## src/rtl/operand_fetch.sv

```systemverilog
// Decode-side operand fetch: register-file read, EX/MEM/WB bypass, load-use
// interlock with stall counting, and the ID/EX pipeline register.
module operand_fetch #(
  parameter int XLEN = 32,
  parameter int AW   = 5
) (
  input  logic            clk,
  input  logic            rst_n,
  input  logic            flush,
  input  logic            in_valid,
  output logic            in_ready,
  input  logic [AW-1:0]   in_rs1,
  input  logic [AW-1:0]   in_rs2,
  input  logic [AW-1:0]   in_rd,
  input  logic            in_rd_wr,
  input  logic            in_is_load,
  output logic [AW-1:0]   rf_ra1,
  output logic [AW-1:0]   rf_ra2,
  input  logic [XLEN-1:0] rf_rd1,
  input  logic [XLEN-1:0] rf_rd2,
  input  logic            ex_fwd_en,
  input  logic [AW-1:0]   ex_fwd_rd,
  input  logic [XLEN-1:0] ex_fwd_data,
  input  logic            mem_fwd_en,
  input  logic [AW-1:0]   mem_fwd_rd,
  input  logic [XLEN-1:0] mem_fwd_data,
  input  logic            wb_we,
  input  logic [AW-1:0]   wb_wa,
  input  logic [XLEN-1:0] wb_wd,
  output logic            out_valid,
  input  logic            out_ready,
  output logic [XLEN-1:0] out_rs1_val,
  output logic [XLEN-1:0] out_rs2_val,
  output logic [AW-1:0]   out_rd,
  output logic            out_rd_wr,
  output logic            out_is_load,
  output logic [31:0]     stall_cnt
);

  function automatic logic [31:0] sat_inc(input logic [31:0] cnt);
    sat_inc = (&cnt) ? cnt : cnt + 32'd1;
  endfunction

  // Youngest producer wins; a bypass naming x0 never matches a live source.
  function automatic logic [XLEN-1:0] sel_operand(
    input logic [AW-1:0]   rs,
    input logic [XLEN-1:0] rf_val,
    input logic            ex_en,
    input logic [AW-1:0]   ex_rd,
    input logic [XLEN-1:0] ex_data,
    input logic            mem_en,
    input logic [AW-1:0]   mem_rd,
    input logic [XLEN-1:0] mem_data,
    input logic            wb_en,
    input logic [AW-1:0]   wb_rd,
    input logic [XLEN-1:0] wb_data
  );
    if (rs == '0)                                  sel_operand = '0;
    else if (ex_en  && ex_rd  == rs)               sel_operand = ex_data;
    else if (mem_en && mem_rd == rs)               sel_operand = mem_data;
    else if (wb_en  && wb_rd  == rs)               sel_operand = wb_data;
    else                                           sel_operand = rf_val;
  endfunction

  function automatic logic reads_reg(
    input logic [AW-1:0] rs1,
    input logic [AW-1:0] rs2,
    input logic [AW-1:0] rd
  );
    reads_reg = ((rs1 != '0) && (rs1 == rd)) || ((rs2 != '0) && (rs2 == rd));
  endfunction

  logic            vld_p1;
  logic [XLEN-1:0] rs1_val_p1;
  logic [XLEN-1:0] rs2_val_p1;
  logic [AW-1:0]   rd_p1;
  logic            rd_wr_p1;
  logic            is_load_p1;

  logic            ld_trk_valid;
  logic [AW-1:0]   ld_trk_rd;
  logic [31:0]     stall_q;

  logic [XLEN-1:0] rs1_val_p0;
  logic [XLEN-1:0] rs2_val_p0;
  logic            hz;
  logic            accept;
  logic            consume;
  logic            ld_leaving;

  assign rf_ra1 = in_rs1;
  assign rf_ra2 = in_rs2;

  // ---- stage p0: operand resolve and interlock ----
  always_comb begin
    rs1_val_p0 = sel_operand(in_rs1, rf_rd1, ex_fwd_en, ex_fwd_rd, ex_fwd_data,
                             mem_fwd_en, mem_fwd_rd, mem_fwd_data, wb_we, wb_wa, wb_wd);
    rs2_val_p0 = sel_operand(in_rs2, rf_rd2, ex_fwd_en, ex_fwd_rd, ex_fwd_data,
                             mem_fwd_en, mem_fwd_rd, mem_fwd_data, wb_we, wb_wa, wb_wd);
  end

  // A load sitting in ID/EX, or one that just moved into EX, cannot feed a
  // dependent until its data appears on the MEM bypass.
  assign hz = in_valid &&
              ((vld_p1 && is_load_p1 && rd_wr_p1 && reads_reg(in_rs1, in_rs2, rd_p1)) ||
               (ld_trk_valid && reads_reg(in_rs1, in_rs2, ld_trk_rd)));

  assign in_ready   = rst_n && (!vld_p1 || out_ready) && !hz && !flush;
  assign accept     = in_valid && in_ready;
  assign consume    = vld_p1 && out_ready;
  assign ld_leaving = consume && is_load_p1 && rd_wr_p1 && (rd_p1 != '0);

  // ---- stage p1: ID/EX register ----
  always_ff @(posedge clk) begin
    if (!rst_n) begin
      vld_p1       <= 1'b0;
      rs1_val_p1   <= '0;
      rs2_val_p1   <= '0;
      rd_p1        <= '0;
      rd_wr_p1     <= 1'b0;
      is_load_p1   <= 1'b0;
      ld_trk_valid <= 1'b0;
      ld_trk_rd    <= '0;
      stall_q      <= '0;
    end else begin
      if (flush) begin
        vld_p1 <= 1'b0;
      end else if (accept) begin
        vld_p1     <= 1'b1;
        rs1_val_p1 <= rs1_val_p0;
        rs2_val_p1 <= rs2_val_p0;
        rd_p1      <= in_rd;
        rd_wr_p1   <= in_rd_wr;
        is_load_p1 <= in_is_load;
      end else if (out_ready) begin
        vld_p1 <= 1'b0;
      end

      ld_trk_valid <= ld_leaving && !flush;
      if (ld_leaving) ld_trk_rd <= rd_p1;

      if (hz) stall_q <= sat_inc(stall_q);
    end
  end

  assign out_valid   = vld_p1;
  assign out_rs1_val = rs1_val_p1;
  assign out_rs2_val = rs2_val_p1;
  assign out_rd      = rd_p1;
  assign out_rd_wr   = rd_wr_p1;
  assign out_is_load = is_load_p1;
  assign stall_cnt   = stall_q;

endmodule

```

## config.mk

```make
export PLATFORM = ihp-sg13g2
export DESIGN_NAME = operand_fetch
export DESIGN_NICKNAME = d
export VERILOG_FILES = /design/src/rtl/operand_fetch.sv
export SDC_FILE = /design/constraint.sdc
export NUM_CORES = 1
export LEC_CHECK = 0
export CORE_ASPECT_RATIO = 1.4
export CORE_UTILIZATION = 58
export CTS_CLUSTER_SIZE = 8
export DETAILED_ROUTE_END_ITERATION = 6
export DONT_BUFFER_PORTS = 1
export MAX_ROUTING_LAYER = Metal4
export PLACE_DENSITY = 0.76
export SYNTH_ARGS = -nofsm -noshare
export SYNTH_HDL_FRONTEND = slang
export SYNTH_SLANG_ARGS = --single-unit
```

## constraint.sdc

```tcl
create_clock -name clk -period 4.39 [get_ports clk]
set_input_delay 0.439 -clock clk [delete_from_list [all_inputs] [get_ports clk]]
set_output_delay 0.439 -clock clk [all_outputs]
set_load 0.02 [all_outputs]
```

-- Word-level counts from Yosys, hierarchy flattened
Cells that the tools add are included.
- bits of input ports: 200
- output and inout bits: 115
- logic and storage cells: 74
- bits in registers: 110
- bitwise gates (word level): 3
- equality and inequality tests: 10
- $add $sub $neg: 1
- multiplexer cells: 10
- reductions and logical operators: 41
- operator list (kind ; number):
    $mux W32 ; 8
    $eq A5 B5 Y1 ; 10
    $add A32 B1 Y32 const B ; 1
    $reduce_and A32 Y1 ; 1
    $logic_and A1 B1 Y1 ; 24
    $reduce_bool A5 Y1 ; 3
    $logic_not A5 Y1 ; 2
    $logic_or A1 B1 Y1 ; 4
    $reduce_and A2 Y1 ; 2
    $logic_not A1 Y1 ; 3
    $not A1 Y1 ; 3
    $mux W1 ; 2
    $reduce_bool A2 Y1 ; 1
    $reduce_or A2 Y1 ; 1

-- Longest topological paths before layout
Gate-level depths: netlist (run 1).
- word-level depth: 11
- depth in mapped cells: 11
- mapped depth without buffers: 7

-- Worst setup path after synthesis (run 1)
Ideal clock, no wire load.
- path kind: input -> output
- from: in in_rs2[0]
- to: out in_ready
- slack: 2.532 ns
- data required time: 3.951 ns
- path buffers: 2
- cell stages on the path: 8
- arrival time: 1.419 ns
- cell sequence: buf_8 > nor4_2 > a221oi_1 > a22oi_1 > nor2_1 > or2_1 > buf_2 > nor2b_1
- word-level cells in the longest chain between the ends: 9
- elaborated cells between the ends (all ways): 14
- those cells by class: eq/ne: 2; reduce/logical: 12
- ends and longest elaborated chain (item ; RTL line ; text):
    start: declaration ; 13 ; input logic [AW-1:0] in_rs2,
    $eq A5 B5 Y1 or $reduce_bool A5 Y1 (tied branches) ; 70 ; reads_reg = ((rs1 != '0) && (rs1 == rd)) || ((rs2 != '0) && (rs2 == rd));
    $logic_and A1 B1 Y1 ; 70 ;
    $logic_or A1 B1 Y1 ; 70 ;
    $logic_and A1 B1 Y1 (on tied branches) ; 105, 106 ;
    $logic_or A1 B1 Y1 (*) ; 105 ; ((vld_p1 && is_load_p1 && rd_wr_p1 && reads_reg(in_rs1, in_rs2, rd_p1)) ||
    $logic_and A1 B1 Y1 (*) ; 104 ; assign hz = in_valid &&
    $logic_not A1 Y1 (*) ; 108 ; assign in_ready = rst_n && (!vld_p1 || out_ready) && !hz && !flush;
    $logic_and A1 B1 Y1 (*) (2 in series) ; 108 ;
    end: declaration ; 11 ; output logic in_ready,
Mark *: on every way between the ends. The rest lies on a longest branch, timed or not.

-- Final worst setup path (run 1)
- from: reg rd_p1[2], in the netlist out_rd[2]
- to: out in_ready
- word-level cells in the longest chain between the ends: 9
- elaborated cells between the ends (all ways): 11
- those cells by class: eq/ne: 2; reduce/logical: 9
- ends and longest elaborated chain (item ; RTL line ; text):
    start: declaration ; 76 ; logic [AW-1:0] rd_p1;
    start signal: assignment ; 132 ; rd_p1 <= in_rd;
    $eq A5 B5 Y1 ; 70 ;
    $logic_and A1 B1 Y1 ; 70 ;
    $logic_or A1 B1 Y1 (*) ; 70 ;
    $logic_and A1 B1 Y1 (*) ; 105 ;
    $logic_or A1 B1 Y1 (*) ; 105 ;
    $logic_and A1 B1 Y1 (*) ; 104 ;
    $logic_not A1 Y1 (*) ; 108 ;
    $logic_and A1 B1 Y1 (*) (2 in series) ; 108 ;
Marks and branches as above.

==> impl_metrics.yaml, run 1 <==
power_and_ir_drop:
  peakVddDrop_mv: 5.83
  p_per_area_mw_per_mm2: 160
  pwr-share-clk: 0.344
  seqPwrFrac: 0.595
  leakage_uw: 0.597
  power.switching_uw: 416
  p_comb_frac: 0.061
  intPower_uw: 2010
  switching_share: 0.171
job:
  max_cap_viol_count: 0
timing:
  fmax_mhz: 475
  layout_min_cycle_time_ns: 2.11
  drv_slew: 0
  setup_tns_ns: 0
  drv_fanout: 1
  timing.hold.ws_ns: 0.233
  slew_headroom: 0.698
  setup_violations: 0
  hold_violations: 0
  rsz0062_at_grt: "false"
  finalClockSkew_ns: 0.0116
  fin_crit_sh: 0.480
  worstMarginPinSlew_ns: 0.758
worst_setup_path:
  critPathMaxFanout: 8
  reg2reg_to: "stall_cnt[9]$_SDFFE_PN0P_"
  endpoint: "in_ready"
  startpoint: "out_rd[2]$_SDFFE_PN0P_"
  critPathTopFamily: "simple AND/OR/NAND/NOR gates"
  endpoint_kind: "primary output"
  slowest_stage: "dfrbpq_1"
  critPathBufInv: 0
  worstSetupPathDepth: 6
  cp_cell_sequence: "xor2_1 -> nor3_1 -> a22oi_1 -> nor2_1 -> or2_1 -> nor2b_1"
  reg2reg_from: "stall_cnt[13]$_SDFFE_PN0P_"
  r2r_slack_ns: 2.33
  rr_worst_depth: 9
  cpPeakStageDelay_ns: 0.35
  start_kind: "register"
  cp.arrival_ns: 1.67
  path_class: "register to primary output"
  worst-endpoint-required_ns: 3.95
synth:
  synth.distinct_cells: 34
  syn_area_per_cell_um2: 14.0
  synth_compound_area_frac: 0.187
  synth.area.mux_share: 0.0456
  yosysWarnings: 1
  synth-simple-area-share: 0.241
  synthXorXnorAreaFrac: 0.0511
  yosysSeqAreaShare: 0.387
  ys_seq_elements: 110
  postSynthCellCount: 995
  yosys_most_used_dff: "dfrbpq_1"
  synth_comb_area_leader: "simple AND/OR/NAND/NOR gates"
  netlist_area_mm2: 0.0139
routing:
  ant_nets: 0
  routedWlPerCell_um: 31.9
  firstDrtPassIters: 4
  routed_wirelength_um: 35200
  vias: 7193
  first_iter_violations: 445
  remaining_drc_errors: 0
  routed_via_density: 6.52
floorplan:
  io_pins: 315
  die-area_mm2: 0.0362
  taps: 0
  dieWidth_um: 166
  core-area_mm2: 0.0237
  start_util: 0.588
  die_h_um: 218
  core.rowCount: 48
cts:
  cts-resized-gates: 0
  postCtsHoldBufs: 0
  clk_pin_slew_ns: 0.03
  cts_made_buffers: 17
  cts.htree.levels: 4
  cts_root_buf: "buf_8"
  cts_buffer_depth: 2
  cts_setup_buffers: 0
  tritoncts: "done"
  clkSinkCount: 110
  clk_latency_ns: 0.30
global_route:
  grt_usage: 0.180
  grt_pass1_wl_um: 52300
  grt_max_degree: 47
  antenna_found_initial: 0
  grt_pass1_vias: 7010
  grt_overflow: 0
status:
  violations: "fanout limit"
  outcome: "finished, violations left"
finish:
  final_net_count: 1303
  area_delta_synth_final_pct: 8.66
  final_common_cell: "nand2_1"
  insertedDiodeCount: 0
  fin_cells: 1103
  drive_gt1_frac: 0.0209
  final_cell_mix: "120 x nand2_1, 110 x dfrbpq_1, 110 x tiehi"
place:
  numPortBuffers: 0
  dp.cells: 1084
  globalplace.congestion: 0.829
  dp_hpwl_um: 29500
worst_hold_path:
  hold_class: "input pin to register"
routing by layer:
| metal | global-route usage | vias up | routed length, um |
|---|---|---|---|
| Metal2 | 0.332 | 3355 | 17900 |
| Metal5 | - | - | 0 |
| Metal1 | - | 3597 | - |
| Metal4 | 0.00478 | 0 | 1750 |
| Metal3 | 0.198 | 241 | 15500 |
Yosys cell counts (7+ instances only):
library cell	n	area [um^2]
nor3_1	9	81.6
or3_1	19	241
xor2_1	31	450
buf_1	62	450
a21o_1	34	432
inv_1	52	283
or2_1	11	99.8
a21oi_1	92	835
o21ai_1	95	862
buf_2	25	227
dfrbpq_1	110	5390
a22oi_1	36	391
buf_4	8	116
xnor2_1	18	261
mux2_1	35	635
nand3_1	81	735
nand4_1	15	163
nand2_1	120	871
nor2_1	85	617
and2_1	7	63.5
cell type report:
cell class | instances | area, um^2
Clock buffer | 17 | 749
Fill cell | 1276 | 8570
Inverter | 52 | 283
Timing Repair Buffer | 81 | 588
Sequential cell | 110 | 5390
Clock inverter | 2 | 10.9
Tie cell | 110 | 798
Multi-Input combinational cell | 731 | 7300
worst register-to-register path, delay by kind of cell (launching register included):
family,cells,stage delay [ns]
AO/OA/AOI/OAI,2,0.25
flip-flops,1,0.29
AND/OR/NAND/NOR,5,1.01
buffers and inverters,2,0.40
sequential cells by signal, indices dropped and copies added, names as in the netlist:
name,flops
ld_trk_rd,5
out_rd,5
out_rd_wr,1
out_valid,1
ld_trk_valid,1
out_rs2_val,32
stall_cnt,32
out_is_load,1
out_rs1_val,32
worst min-delay path by stage:
stage	start	to	cells past startpoint
final	rst_n	stall_cnt[30]$_SDFFE_PN0P_	1
after global routing	in_rd_wr	out_rd_wr$_SDFFE_PN0P_	2
after CTS	in_rd[1]	out_rd[1]$_SDFFE_PN0P_	2
after detailed placement	ld_trk_rd[2]$_SDFFE_PN0P_	ld_trk_rd[2]$_SDFFE_PN0P_	2
after global placement	ld_trk_rd[3]$_SDFFE_PN0P_	ld_trk_rd[3]$_SDFFE_PN0P_	2
after floorplan	ld_trk_rd[1]$_SDFFE_PN0P_	ld_trk_rd[1]$_SDFFE_PN0P_	2
power groups by stage:
stage / clock [uW] / sequential, uW / combinational, uW
finish: 835 / 1440 / 148
floorplan: 0 / 1440 / 141
global route: 886 / 1450 / 168
detailed placement: 0 / 1460 / 145
global placement: 0 / 1460 / 143
CTS: 847 / 1450 / 146
stage by stage:
step           setup WS [ns]  area [um^2]  total power (uW)   util
2_1_floorplan           2.53        14700              1580      -
3_3_place_gp            2.12        14400              1600  0.606
3_5_place_dp            2.10        14400              1600  0.606
4_1_cts                 2.25        15100              2440  0.638
5_1_grt                 2.15        15100              2500  0.638
6_report                2.28        15100              2430  0.638
cell families (layout without fill, tap and decap cells):
family / count (synthesis) / count (layout)
xor gates and xnor gates: 49 / 49
and+or+nand+nor: 384 / 384
muxes: 35 / 35
buffers and inverters: 153 / 152
AOI/OAI and AO/OA: 263 / 263
DFF: 110 / 110
other: 1 / 110
No activity file was read; power rests on OpenSTA's default activity.
==> inputs of run 2 (changes only) <==
- ABC_AREA: not set -> 1
- PLACE_DENSITY: 0.76 -> 0.75
- clock period: 4.39 -> 1.94 ns (I/O delays scaled with it)
==> impl_metrics.yaml, run 2 <==
status:
  outcome: "finished, violations left"
  violations: "hold timing, fanout limit, setup timing"
synth:
  synth.distinct_cells: 26
  synth_top_area_cell: "dfrbpq_1"
  netlist_top_cells_area: "dfrbpq_1 36%, a21oi_1 13%, nand2_1 9.9%"
  yosysSeqAreaShare: 0.356
  synth_most_common_cell: "a21oi_1"
  ys_seq_elements: 110
  yosysTopAreaCellShare: 0.356
  yosys_most_used_dff: "dfrbpq_1"
  yosysWarnings: 1
  syn_area_per_cell_um2: 11.8
  postSynthCellCount: 1277
  netlist_area_mm2: 0.0151
  synth_common_cells: "224 x a21oi_1, 207 x nand2_1, 182 x inv_1"
floorplan:
  dieWidth_um: 171
  die-area_mm2: 0.0388
  io_pins: 315
  taps: 0
  die_h_um: 226
  start_util: 0.589
  core.rowCount: 50
  core-area_mm2: 0.0257
worst_setup_path:
  worst-endpoint-required_ns: 2.12
  critPathMaxFanout: 3
  rr_worst_depth: 19
  endpoint_kind: "register"
  start_kind: "register"
  cp.arrival_ns: 2.39
  path_class: "register to register"
timing:
  slew_headroom: 0.892
  setup_violations: 32
  layout_min_cycle_time_ns: 2.21
  fmax_mhz: 453
  hold_violations: 1
  fin_ws_ns: -0.267
  drv_slew: 0
  rsz0062_at_grt: "true"
  timing.hold.ws_ns: -0.00401
  fin_crit_sh: 1.14
  finalClockSkew_ns: 0.0141
  worstMarginPinSlew_ns: 0.271
  drv_fanout: 1
global_route:
  grt_use_metal4: 0.00571
  grt_pass1_wl_um: 59800
  use_metal3: 0.202
  grt_usage: 0.189
  top_usage_layer: "Metal2"
  grt_pass1_vias: 8408
  use_metal2: 0.354
  grt_overflow: 0
  grt_max_degree: 99
  antenna_found_initial: 0
routing:
  drt-metal2-wl_um: 20400
  routed_wirelength_um: 40200
  first_iter_violations: 702
  remaining_drc_errors: 0
  metal3_length_um: 17000
  ant_nets: 0
  firstDrtPassIters: 4
  routed_via_density: 5.92
  vias: 8981
  wl_metal4_um: 2920
  routedWlPerCell_um: 26.5
worst_hold_path:
  whs_path_depth: 2
  hold_class: "input pin to register"
cts:
  tritoncts: "done"
  cts_buffer_depth: 2
  clk_pin_slew_ns: 0.03
  cts.htree.levels: 4
  cts_root_buf: "buf_8"
  cts_made_buffers: 17
  clkSinkCount: 110
  clk_latency_ns: 0.30
place:
  numPortBuffers: 0
  dp_slack_ns: -0.196
  dp_hpwl_um: 32400
  globalplace.congestion: 0.769
  dp.cells: 1446
finish:
  area_delta_synth_final_pct: 17.8
  final_cell_mix: "219 x a21oi_1, 195 x nand2_1, 182 x inv_1"
  final_common_cell: "a21oi_1"
  n_fill_cell: 1304
  drive_gt1_frac: 0.0745
  insertedDiodeCount: 0
  final_net_count: 1704
  fin_cells: 1517
power_and_ir_drop:
  leakage_uw: 0.584
  peakVddDrop_mv: 9.03
  p_per_area_mw_per_mm2: 319
job:
  max_cap_viol_count: 0
## run 2: power breakdown
group	switching, uW	internal (uW)	total, uW
clock	697	1310	2010
sequential	86.1	3160	3250
combinational	256	170	426
total	1040	4650	5690
## run 2: what timing repair did
action                                  4_1_cts  5_1_grt
pin swaps                                    11        5
cloned                                        0        0
hold endpoints to repair                      1        2
setup buffers                                64        2
endpoints found under the setup margin       32       69
gates resized for setup                      23       25
## run 2: kinds of logic after synthesis
logic type | after synthesis | synth area share
AO/OA/AOI/OAI | 355 | 0.216
other | 1 | 0.000480
buffers and inverters | 293 | 0.125
flip-flops | 110 | 0.356
XOR/XNOR | 50 | 0.0480
AND/OR/NAND/NOR | 468 | 0.254
## run 2: per-layer routing
layer,part of all wire,vias up
Metal1,-,4535
Metal2,0.51,3997
Metal3,0.42,449
Metal4,0.073,0
Metal5,0,-
## run 2: area by class of cell
cell class / count / area (um^2) / area share
Multi-Input combinational cell: 873 / 7950 / 0.446
Tie cell: 110 / 798 / 0.0448
Clock buffer: 30 / 844 / 0.0474
Inverter: 183 / 1000 / 0.0562
Clock inverter: 2 / 10.9 / 0.000611
Timing Repair Buffer: 209 / 1810 / 0.102
Sequential cell: 110 / 5400 / 0.303
## run 2: stage by stage
step            util  TNS, ns  hold WS, ns  instance area [um^2]  power [uW]
2_1_floorplan      -    -9.78        0.295                 16000        3610
6_report       0.694    -5.74     -0.00401                 17800        5690
3_3_place_gp   0.641    -2.08        0.307                 16500        3680
5_1_grt        0.694    -9.90      0.00380                 17800        5850
4_1_cts        0.690    -3.35     -0.00112                 17700        5700
3_5_place_dp   0.641    -5.06        0.325                 16500        3690
## run 2: worst max-delay path, cell delays in order (launching register included)
cell and delay (ns):
dfrbpq_2 0.18, nand3_1 0.14, nor3_2 0.10, nand4_1 0.18, nor3_2 0.12, nand4_1 0.18
nor3_2 0.11, nand3_1 0.13, buf_1 0.11, buf_2 0.08, buf_2 0.08, buf_1 0.07
buf_1 0.07, buf_1 0.07, buf_1 0.07, buf_2 0.09, nor3_2 0.13, nand3_1 0.11
nand2_1 0.05, nor2_1 0.04
## run 2: worst paths after layout
kind,slack (ns),start,endpoint
hold / removal,-0.004,rst_n,stall_cnt[21]$_SDFFE_PN0P_
setup reg to reg,-0.27,stall_cnt[2]$_SDFFE_PN0P_,stall_cnt[20]$_SDFFE_PN0P_
setup / recovery,-0.27,stall_cnt[2]$_SDFFE_PN0P_,stall_cnt[20]$_SDFFE_PN0P_
hold reg to reg,0.33,stall_cnt[9]$_SDFFE_PN0P_,stall_cnt[9]$_SDFFE_PN0P_
==> inputs of run 3 (changes only) <==
==> constraint.sdc (replaced) <==
create_clock -name clk -period 1.94 [get_ports clk]
set_input_delay 0.097 -clock clk [delete_from_list [all_inputs] [get_ports clk]]
set_output_delay 0.097 -clock clk [all_outputs]
set_load 0.02 [all_outputs]
==> impl_metrics.yaml, run 3 (synthesis gave the netlist of run 2 again) <==
status:
  outcome: "finished, violations left"
  violations: "hold timing, fanout limit, setup timing"
cts:
  clkSinkCount: 110
  tritoncts: "done"
  cts.htree.levels: 4
  cts_buffer_depth: 2
  cts_made_buffers: 17
  clk_latency_ns: 0.30
  cts_root_buf: "buf_8"
  clk_pin_slew_ns: 0.03
global_route:
  use_metal2: 0.356
  top_usage_layer: "Metal2"
  grt_pass1_wl_um: 61100
  grt_max_degree: 99
  antenna_found_initial: 0
  grt_use_metal4: 0.00753
  grt_usage: 0.192
  use_metal3: 0.209
  grt_pass1_vias: 8548
  grt_overflow: 0
worst_setup_path:
  worst-endpoint-required_ns: 2.13
  critPathMaxFanout: 8
  path_class: "register to register"
  cpPeakStageDelay_ns: 0.18
  endpoint_kind: "register"
  cp.arrival_ns: 2.40
  start_kind: "register"
  cp_cell_sequence: "nand3_1 -> nor3_2 -> nand4_1 -> buf_2 -> nor3_2 -> nand4_1 -> nor3_2 -> nand3_1 -> nor3_2 -> nand3_1 -> nor3_2 -> nand3_1 -> buf_4 -> nand2_2 -> buf_8 -> nand2_2 -> nand2_1 -> nor2_1"
  slowest_stage: "dfrbpq_2"
  path_common_cell: "nor3_2"
power_and_ir_drop:
  power_uw: 5700
  leakage_uw: 0.577
  p_per_area_mw_per_mm2: 321
  peakVddDrop_mv: 7.47
routing:
  ant_nets: 0
  remaining_drc_errors: 0
  routed_wirelength_um: 41100
  vias: 8941
  first_iter_violations: 630
  firstDrtPassIters: 5
  routedWlPerCell_um: 27.3
  routed_via_density: 5.94
finish:
  drive_gt1_frac: 0.0711
  final_util: 0.691
  area_delta_synth_final_pct: 17.3
  final_net_count: 1692
  n_fill_cell: 1359
  final_common_cell: "a21oi_1"
  final_cell_mix: "219 x a21oi_1, 191 x nand2_1, 183 x inv_1"
  insertedDiodeCount: 0
timing:
  setup_violations: 32
  layout_min_cycle_time_ns: 2.22
  worstMarginPinSlew_ns: 0.401
  drv_slew: 0
  finalClockSkew_ns: 0.00601
  fmax_mhz: 451
  fin_crit_sh: 1.14
  hold_violations: 85
  timing.hold.ws_ns: -0.0961
  drv_fanout: 1
  rsz0062_at_grt: "true"
  fin_ws_ns: -0.276
  slew_headroom: 0.840
floorplan:
  die-area_mm2: 0.0388
  start_util: 0.589
  dieWidth_um: 171
  core.rowCount: 50
  core-area_mm2: 0.0257
  io_pins: 315
  die_h_um: 226
  taps: 0
place:
  numPortBuffers: 0
  dp_hpwl_um: 32800
  dp_slack_ns: -0.226
  globalplace.congestion: 0.769
job:
  max_cap_viol_count: 0
worst_hold_path:
  hold_class: "input pin to register"
-- run 3: cell types whose count changed in the layout (fill, tap and decap cells not counted), moves of 4 or more --
cell / before / now
nand2_1: 195 / 191
nand2_2: 20 / 24
dlygate4sd3_1: 2 / 14
buf_1: 180 / 161
-- run 3: stage by stage --
step,TNS (ns),instances,area [um^2]
6_report,-7.44,1505,17800
5_1_grt,-13.52,1505,17800
4_1_cts,-4.59,1497,17600
3_5_place_dp,-5.74,1441,16400
3_3_place_gp,-2.02,1441,16400
2_1_floorplan,-4.32,1386,16000
-- run 3: final timing paths --
path                                                 from                    endpoint  cells past startpoint  slack [ns]
worst max-delay path            stall_cnt[0]$_SDFFE_PN0P_  stall_cnt[21]$_SDFFE_PN0P_                     18       -0.28
worst min-delay path                                rst_n  stall_cnt[28]$_SDFFE_PN0P_                      2        -0.1
worst max register to register  stall_cnt[0]$_SDFFE_PN0P_  stall_cnt[21]$_SDFFE_PN0P_                     18       -0.28
worst min register to register  stall_cnt[9]$_SDFFE_PN0P_   stall_cnt[9]$_SDFFE_PN0P_                      2        0.32
-- run 3: power breakdown --
group | internal (uW) | total (uW) | switching (uW)
combinational | 175 | 437 | 262
sequential | 3160 | 3250 | 84.4
clock | 1310 | 2010 | 700
-- run 3: critical path, delay by kind of cell, from the launching register on --
| kind | cells | cell delay [ns] |
|---|---|---|
| flops | 1 | 0.18 |
| buf+inv | 3 | 0.35 |
| simple gates | 15 | 1.56 |
-- run 3: metal layers --
| metal | vias to the layer above | routed length (um) |
|---|---|---|
| Metal2 | 3967 | 20200 |
| Metal3 | 467 | 17400 |
| Metal5 | - | 0 |
| Metal1 | 4507 | - |
| Metal4 | 0 | 3490 |
-- run 3: repair_timing --
| action | in CTS | in global routing |
|---|---|---|
| setup endpoints to repair | 32 | 85 |
| setup buffers | 11 | 9 |
| gates resized for setup | 10 | 22 |
| hold endpoints to repair | 91 | 7 |
| hold buffers | 13 | 1 |
| pin swaps | 5 | 5 |
| cloned | 0 | 0 |
-- run 3: area by class of cell --
class / instances / area [um^2] / area share
Clock buffer: 30 / 844 / 0.0475
Clock inverter: 2 / 10.9 / 0.000613
Sequential cell: 110 / 5400 / 0.304
Inverter: 183 / 1000 / 0.0563
Multi-Input combinational cell: 873 / 7950 / 0.448
Tie cell: 110 / 798 / 0.0450
Timing Repair Buffer: 197 / 1750 / 0.0985
